==> src/rtl/pool2x2_stream_if.sv <==
// Stream interface for pool2x2_stream.
// Carries both the input beat stream (in_valid/in_ready/in_data) and the
// pooled output stream (out_valid/out_ready/out_data).
//   slave  : the pooling engine side (consumes in_*, produces out_*)
//   master : the producer/consumer side (drives in_*, accepts out_*)
// Channel c of either data bus sits in bits [c*DW +: DW].
interface pool2x2_stream_if #(
  parameter int DW = 16,
  parameter int CH = 4
) ();
  logic               in_valid;
  logic               in_ready;
  logic [CH*DW-1:0]   in_data;
  logic               out_valid;
  logic               out_ready;
  logic [CH*DW-1:0]   out_data;

  modport slave  (input  in_valid, in_data, out_ready,
                  output in_ready, out_valid, out_data);
  modport master (output in_valid, in_data, out_ready,
                  input  in_ready, out_valid, out_data);
endinterface

==> src/rtl/pool2x2_stream.sv <==
// 2x2 stride-2 pooling engine over a raster-scan feature map.
// One pixel position per beat, CH signed DW-bit channels per beat.
// Ports:
//   clk, nrst        clock, asynchronous active-low reset
//   start            pulse; latches cfg_* when idle
//   cfg_width/height map size (2..MAX_W / 2..MAX_H), smaller => empty frame
//   cfg_mode         0 = max pooling, 1 = average pooling
//   io               stream interface (slave side): input beats, pooled output
//   busy             high while a frame is in progress
//   done             one-cycle pulse at frame end
// Even rows reduce horizontal pairs into a half-width line buffer; odd rows
// reduce their pair and combine it with the stored partial to form a result.

// Per-channel datapath: pair register, line buffer, reduction and result flop.
module pool2x2_lane #(
  parameter int DW  = 16,
  parameter int LBD = 14,
  parameter int LBA = 4
) (
  input  logic           clk,
  input  logic           nrst,
  input  logic           mode,
  input  logic           hold_en,
  input  logic           lb_wr,
  input  logic           out_ld,
  input  logic [LBA-1:0] lb_idx,
  input  logic [DW-1:0]  px,
  output logic [DW-1:0]  res_q
);
  logic signed [DW-1:0] pair_q, pair_d;
  logic        [DW-1:0] res_d;
  logic signed [DW:0]   lb_q [LBD];
  logic signed [DW:0]   px_x, pr_x, red, lbv, mx;
  logic signed [DW+1:0] sum4, avg;

  always_comb begin
    pair_d = hold_en ? px : pair_q;
    px_x   = {px[DW-1], px};
    pr_x   = {pair_q[DW-1], pair_q};
    // Pair reduction kept at DW+1 bits so an average-mode sum never overflows.
    red    = mode ? (px_x + pr_x) : ((px_x > pr_x) ? px_x : pr_x);
    lbv    = lb_q[lb_idx];
    mx     = (red > lbv) ? red : lbv;
    sum4   = {red[DW], red} + {lbv[DW], lbv};
    avg    = sum4 >>> 2;  // floor toward -inf
    res_d  = out_ld ? (mode ? DW'(avg) : DW'(mx)) : res_q;
  end

  always_ff @(posedge clk or negedge nrst) begin
    if (!nrst) begin
      pair_q <= '0;
      res_q  <= '0;
    end else begin
      pair_q <= pair_d;
      res_q  <= res_d;
    end
  end

  // Line buffer contents need no reset: every entry is written on an even
  // row before the following odd row reads it.
  always_ff @(posedge clk) begin
    if (lb_wr) lb_q[lb_idx] <= red;
  end
endmodule

module pool2x2_stream #(
  parameter int DW    = 16,
  parameter int CH    = 4,
  parameter int MAX_W = 28,
  parameter int MAX_H = 28,
  parameter int CW    = $clog2(MAX_W+1),
  parameter int CHH   = $clog2(MAX_H+1)
) (
  input  logic             clk,
  input  logic             nrst,
  input  logic             start,
  input  logic [CW-1:0]    cfg_width,
  input  logic [CHH-1:0]   cfg_height,
  input  logic             cfg_mode,
  pool2x2_stream_if.slave  io,
  output logic             busy,
  output logic             done
);
  localparam int LBD = MAX_W/2;
  localparam int LBA = (LBD > 1) ? $clog2(LBD) : 1;

  typedef enum logic [2:0] {S_IDLE, S_EVEN_ROW, S_ODD_ROW, S_DRAIN, S_DONE} state_t;

  state_t               state_q, state_d;
  logic [CW-1:0]        col_q, col_d, w_q, w_d;
  logic [CHH-1:0]       row_q, row_d, h_q, h_d;
  logic                 mode_q, mode_d, ov_q, ov_d;
  logic                 in_row, accept, last_col, last_row;
  logic                 hold_en, lb_wr, out_ld;
  logic [LBA-1:0]       lb_idx;
  logic [CH-1:0][DW-1:0] res;

  assign in_row      = (state_q == S_EVEN_ROW) || (state_q == S_ODD_ROW);
  assign busy        = in_row || (state_q == S_DRAIN);
  assign done        = (state_q == S_DONE);
  // A held result blocks input so the result register is never overwritten
  // while the consumer still owes a handshake.
  assign io.in_ready = busy && in_row && (!ov_q || io.out_ready);
  assign accept      = io.in_valid && io.in_ready;
  assign last_col    = (col_q == w_q - CW'(1));
  assign last_row    = (row_q == h_q - CHH'(1));
  // A trailing even column (odd width) lands in the pair register and is
  // simply never consumed; a trailing even row (odd height) fills the line
  // buffer with nothing ever reading it.
  assign hold_en     = accept && !col_q[0];
  assign lb_wr       = accept && (state_q == S_EVEN_ROW) && col_q[0];
  assign out_ld      = accept && (state_q == S_ODD_ROW) && col_q[0];
  assign lb_idx      = LBA'(col_q >> 1);
  assign io.out_valid = ov_q;
  assign io.out_data  = res;

  always_comb begin
    state_d = state_q;
    col_d   = col_q;
    row_d   = row_q;
    w_d     = w_q;
    h_d     = h_q;
    mode_d  = mode_q;
    case (state_q)
      S_IDLE: begin
        if (start) begin
          w_d    = cfg_width;
          h_d    = cfg_height;
          mode_d = cfg_mode;
          col_d  = '0;
          row_d  = '0;
          state_d = (cfg_width < CW'(2) || cfg_height < CHH'(2)) ? S_DONE : S_EVEN_ROW;
        end
      end
      S_EVEN_ROW, S_ODD_ROW: begin
        if (accept) begin
          if (last_col) begin
            col_d = '0;
            row_d = row_q + CHH'(1);
            if (last_row) state_d = S_DRAIN;
            else          state_d = row_d[0] ? S_ODD_ROW : S_EVEN_ROW;
          end else begin
            col_d = col_q + CW'(1);
          end
        end
      end
      S_DRAIN: if (!ov_q || io.out_ready) state_d = S_DONE;
      S_DONE:  state_d = S_IDLE;
      default: state_d = S_IDLE;
    endcase
  end

  // A new result loaded in the same cycle as an output handshake keeps
  // out_valid high with no bubble.
  always_comb begin
    ov_d = ov_q;
    if (out_ld)            ov_d = 1'b1;
    else if (io.out_ready) ov_d = 1'b0;
  end

  always_ff @(posedge clk or negedge nrst) begin
    if (!nrst) begin
      state_q <= S_IDLE;
      col_q   <= '0;
      row_q   <= '0;
      w_q     <= '0;
      h_q     <= '0;
      mode_q  <= 1'b0;
      ov_q    <= 1'b0;
    end else begin
      state_q <= state_d;
      col_q   <= col_d;
      row_q   <= row_d;
      w_q     <= w_d;
      h_q     <= h_d;
      mode_q  <= mode_d;
      ov_q    <= ov_d;
    end
  end

  for (genvar c = 0; c < CH; c++) begin : g_lane
    pool2x2_lane #(.DW(DW), .LBD(LBD), .LBA(LBA)) u_lane (
      .clk     (clk),
      .nrst    (nrst),
      .mode    (mode_q),
      .hold_en (hold_en),
      .lb_wr   (lb_wr),
      .out_ld  (out_ld),
      .lb_idx  (lb_idx),
      .px      (io.in_data[c*DW +: DW]),
      .res_q   (res[c])
    );
  end
endmodule

==> src/flat_wrapper.sv <==
// flat-port wrapper written by rule: the top's interface ports become plain ports
module pool2x2_stream_flat 
#(
  parameter int DW    = 16,
  parameter int CH    = 4,
  parameter int MAX_W = 28,
  parameter int MAX_H = 28,
  parameter int CW    = $clog2(MAX_W+1),
  parameter int CHH   = $clog2(MAX_H+1)
)
  (clk, nrst, start, cfg_width, cfg_height, cfg_mode, busy, done, io_in_valid, io_in_data, io_out_ready, io_in_ready, io_out_valid, io_out_data);
  pool2x2_stream_if #(.DW(DW), .CH(CH)) io_i ();
  input  logic clk;
  input  logic nrst;
  input  logic start;
  input  logic [CW-1:0] cfg_width;
  input  logic [CHH-1:0] cfg_height;
  input  logic cfg_mode;
  output logic busy;
  output logic done;
  input wire logic [$bits(io_i.in_valid)-1:0] io_in_valid;
  input wire logic [$bits(io_i.in_data)-1:0] io_in_data;
  input wire logic [$bits(io_i.out_ready)-1:0] io_out_ready;
  output wire logic [$bits(io_i.in_ready)-1:0] io_in_ready;
  output wire logic [$bits(io_i.out_valid)-1:0] io_out_valid;
  output wire logic [$bits(io_i.out_data)-1:0] io_out_data;
  assign io_i.in_valid = io_in_valid;
  assign io_i.in_data = io_in_data;
  assign io_i.out_ready = io_out_ready;
  assign io_in_ready = io_i.in_ready;
  assign io_out_valid = io_i.out_valid;
  assign io_out_data = io_i.out_data;
  pool2x2_stream #(.DW(DW), .CH(CH), .MAX_W(MAX_W), .MAX_H(MAX_H), .CW(CW), .CHH(CHH)) u_core (.clk(clk), .nrst(nrst), .start(start), .cfg_width(cfg_width), .cfg_height(cfg_height), .cfg_mode(cfg_mode), .io(io_i), .busy(busy), .done(done));
endmodule
==> config.mk <==
export PLATFORM = asap7
export DESIGN_NAME = pool2x2_stream_flat
export DESIGN_NICKNAME = d
export VERILOG_FILES = /design/src/rtl/pool2x2_stream_if.sv /design/src/rtl/pool2x2_stream.sv /design/src/flat_wrapper.sv
export SDC_FILE = /design/constraint.sdc
export NUM_CORES = 2
export LEC_CHECK = 0
export BUFFER_PORTS_ARGS = -buffer_cell BUFx2_ASAP7_75t_R
export CAP_MARGIN = 10
export CORE_MARGIN = 0.5
export CORE_UTILIZATION = 35
export CORNER = BC
export DETAILED_ROUTE_END_ITERATION = 12
export PLACE_DENSITY = 0.5
export SLEW_MARGIN = 10
export SYNTH_ARGS = -nofsm -noshare
export SYNTH_HDL_FRONTEND = slang
export SYNTH_SLANG_ARGS = --single-unit
==> constraint.sdc <==
# times in ps, capacitances in fF
create_clock -name clk -period 1525 [get_ports clk]
set_input_delay 305 -clock clk [delete_from_list [all_inputs] [get_ports clk]]
set_output_delay 305 -clock clk [all_outputs]
set_load 0.5 [all_outputs]
==> run metrics <==
status=complete, no violations; Total GRT Usage=0.1138; clk_skew=14.08 ps; I/O Buffers=147; TritonCTS clock tree=done; die width=53.44 µm; per-cell routed wire length=3.462 µm; Root Driver=BUFx16f; Max Freq=1138 MHz; synth-to-layout area growth=2.660%; Cell Pwr Density=7570 nW/µm²; largest area contributor in the netlist=DFFHQNx1; kind of critical path=in2reg; max-cap check violation count=0; RSZ-0062 raised after global routing=false; sequential power share=0.233; final hold vios=0; Clock Power Share=0.139; Finished Core Util=0.3602; worst hold path cell count=1; initial core utilization=0.3509; CP dominant cell by count=INVx1; mapped cell area=962.6 µm²; CTS clock-pin slew for the worst setup and hold paths=15 ps; CTS Buf Count=60; CTS Hold Bufs=0; synthesized area per cell=0.1245 µm²; Die H=53.44 µm; Ports=148; filler cell count=12918; number of synthesized register bits=1105; slowest CP cell=AO221x1; Setup violations, final=0; post-synthesis cell type count=54; Worst Reg-to-Reg Cells=10; vias in the first global route=59837; main area contributors after synthesis=DFFHQNx1 (29%), AO21x1 (9.8%), OA21x2 (6.5%); fin nets=7597; post-cts sizing count=0; P_sw=3.144 mW; ys flop type=DFFHQNx1; first-pass GRT wire length=39.42 mm; Core Region=2744 µm²; DP HPWL=17.62 mm; actual slew at the worst max-slew pin=264.2 ps; residual DRC count=0; combinational share of power=0.628; Detail Route Antenna Nets=0; most common cell in the synthesized netlist=AO21x1; Site Rows=194; Setup crit end kind=register; switching part of the total=0.4202; Post-CTS Setup Repair Bufs=0; commonest cells in the netlist=AO21x1 (1073), DFFHQNx1 (952), NAND2x1 (676); Synth Instances=7731; Leakage=657.5 nW; multi-input logic area=548.8 µm²; FFs w/ async S/R, synth=0.1385; wire length after detailed routing=28.16 mm; fraction of layout cells with a size suffix above 1=0.3092; n_diodes=0; peak supply drop=0.002329 V; Synth top area share=0.2884; total die area=2856 µm²; slew margin rel.=0.1744; YS warnings=1; H-tree level count=2; # clock sinks=1105; max incr delay on CP=50 ps; largest net degree at the start of global routing=93; Startpoint Class=input pin; peak fanout along the critical path=18; CP required=1586 ps; Final Cycle Share=0.5764; drt first pass iters=5; crit path DAT=940 ps; routed via count=71243; setup_tns=0 ps; Slew Limit Fails=0; post-synthesis sequential area ratio=0.3486; post-detailed-route via-to-cell ratio=8.761; Tightest Hold Check Type=reg2reg; Initial DRC Count=1747; Longest Clk Path Bufs=3; total grt overflow=0; P_int=4.337 mW; GP Congestion=0.5775; worst skew pair latency=87 ps; Sequential cell area=335.6 µm²; Period minus WS final=879.0 ps
-- flip-flops by register name, summed over array words and instances (netlist names) --
| register | count |
|---|---|
| u_core.g_lane.u_lane.lb_q | 952 |
| u_core.g_lane.u_lane.pair_q | 64 |
| u_core.g_lane.u_lane.res_q | 64 |
| u_core.col_q | 5 |
| u_core.h_q | 5 |
| u_core.row_q | 5 |
| u_core.w_q | 5 |
| u_core.state_q | 3 |
| u_core.io.out_valid | 1 |
| u_core.mode_q | 1 |
-- layout make-up --
class                   count  area share
multi-input cells        5335      0.5553
flip-flops and latches   1105      0.3396
clock buffers              86     0.03011
inverters                 624     0.02769
repair buffers            220     0.01826
well taps                 584     0.01723
tie cells                 153    0.006772
clock inverters            25    0.005001
-- cells by family after synthesis --
kind of cell,synth area share
AO/OA/AOI/OAI,0.2874
AND/OR/NAND/NOR,0.2279
buffers and inverters,0.08197
flip-flops,0.3486
XOR/XNOR,0.03647
adder cells (fa/ha/maj),0.01760
other,0.00004544
-- worst paths after layout --
| check | start | endpoint | slack (ps) |
|---|---|---|---|
| worst max-delay path | io_in_data[48] | u_core.g_lane[3].u_lane.res_q[14] | 646 |
| worst min-delay path | u_core.g_lane[2].u_lane.res_q[3] | u_core.g_lane[2].u_lane.res_q[3] | 39 |
| worst max register to register | u_core.col_q[2] | u_core.g_lane[0].u_lane.lb_q[5][1] | 668 |
| worst min register to register | u_core.g_lane[2].u_lane.res_q[3] | u_core.g_lane[2].u_lane.res_q[3] | 39 |
| max in group asynchronous | nrst | u_core.g_lane[0].u_lane.res_q[10] | 1089 |
| min in group asynchronous | nrst | u_core.g_lane[2].u_lane.pair_q[6] | 240 |
-- critical path, delay by kind of cell --
family / cells / cell delay (ps)
compound gates: 8 / 245
simple gates: 6 / 119
xor+xnor: 1 / 28
buf+inv: 5 / 92
fa+ha+maj: 6 / 141
-- metal layers --
metal,GRT usage,wire (µm),vias up,part of all wire
M7,0,0,-,0
M5,0.009799,321,2,0.011
M2,0.3039,12630,41379,0.45
M1,-,-,25567,-
M6,0,3,0,0.00011
M4,0.01986,2310,268,0.082
M3,0.2208,12890,4027,0.46
-- placed cells by master, fill, tap and decap left out, types with 68 or more instances in the layout --
| cell type | synthesis | routed |
|---|---|---|
| BUFx2 | 566 | 155 |
| AO21x1 | 1073 | 1073 |
| OA21x2 | 612 | 612 |
| NOR2x1 | 625 | 624 |
| TIEHIx1 | 1 | 153 |
| NAND2x1 | 676 | 673 |
| OA211x2 | 363 | 363 |
| OR2x2 | 170 | 170 |
| DFFASRHQNx1 | 153 | 153 |
| INVx1 | 624 | 621 |
| XNOR2x2 | 138 | 138 |
| AND2x2 | 399 | 399 |
| DFFHQNx1 | 952 | 952 |
| OAI21x1 | 94 | 94 |
| OR3x1 | 204 | 191 |
| OR4x1 | 68 | 68 |
| MAJx2 | 100 | 100 |
| AND3x1 | 142 | 141 |
-- through the flow --
| stage | power [mW] | hold slack [ps] | worst slack [ps] | area (µm²) | instances |
|---|---|---|---|---|---|
| finish | 7.481 | 38.67 | 646.0 | 988.2 | 8132 |
| global route | 7.705 | 39.77 | 631.6 | 988.2 | 8132 |
| CTS | 7.455 | 38.63 | 662.9 | 987.9 | 8131 |
| detailed placement | 6.427 | 38.39 | 574.3 | 953.2 | 8020 |
| global placement | 6.426 | 38.64 | 579.3 | 953.2 | 8020 |
| floorplan | 5.937 | 37.23 | 667.8 | 969.3 | 7883 |
-- power by group through the flow --
stage                     Clock (mW)  Combinational, mW  Sequential, mW
after floorplan                    0               4.23            1.70
after global placement             0               4.65            1.78
after detailed placement           0               4.65            1.78
after CTS                       1.05               4.66            1.74
after global routing            1.08               4.87            1.76
final                           1.04               4.70            1.74
Power figures use the tool's default switching activity.
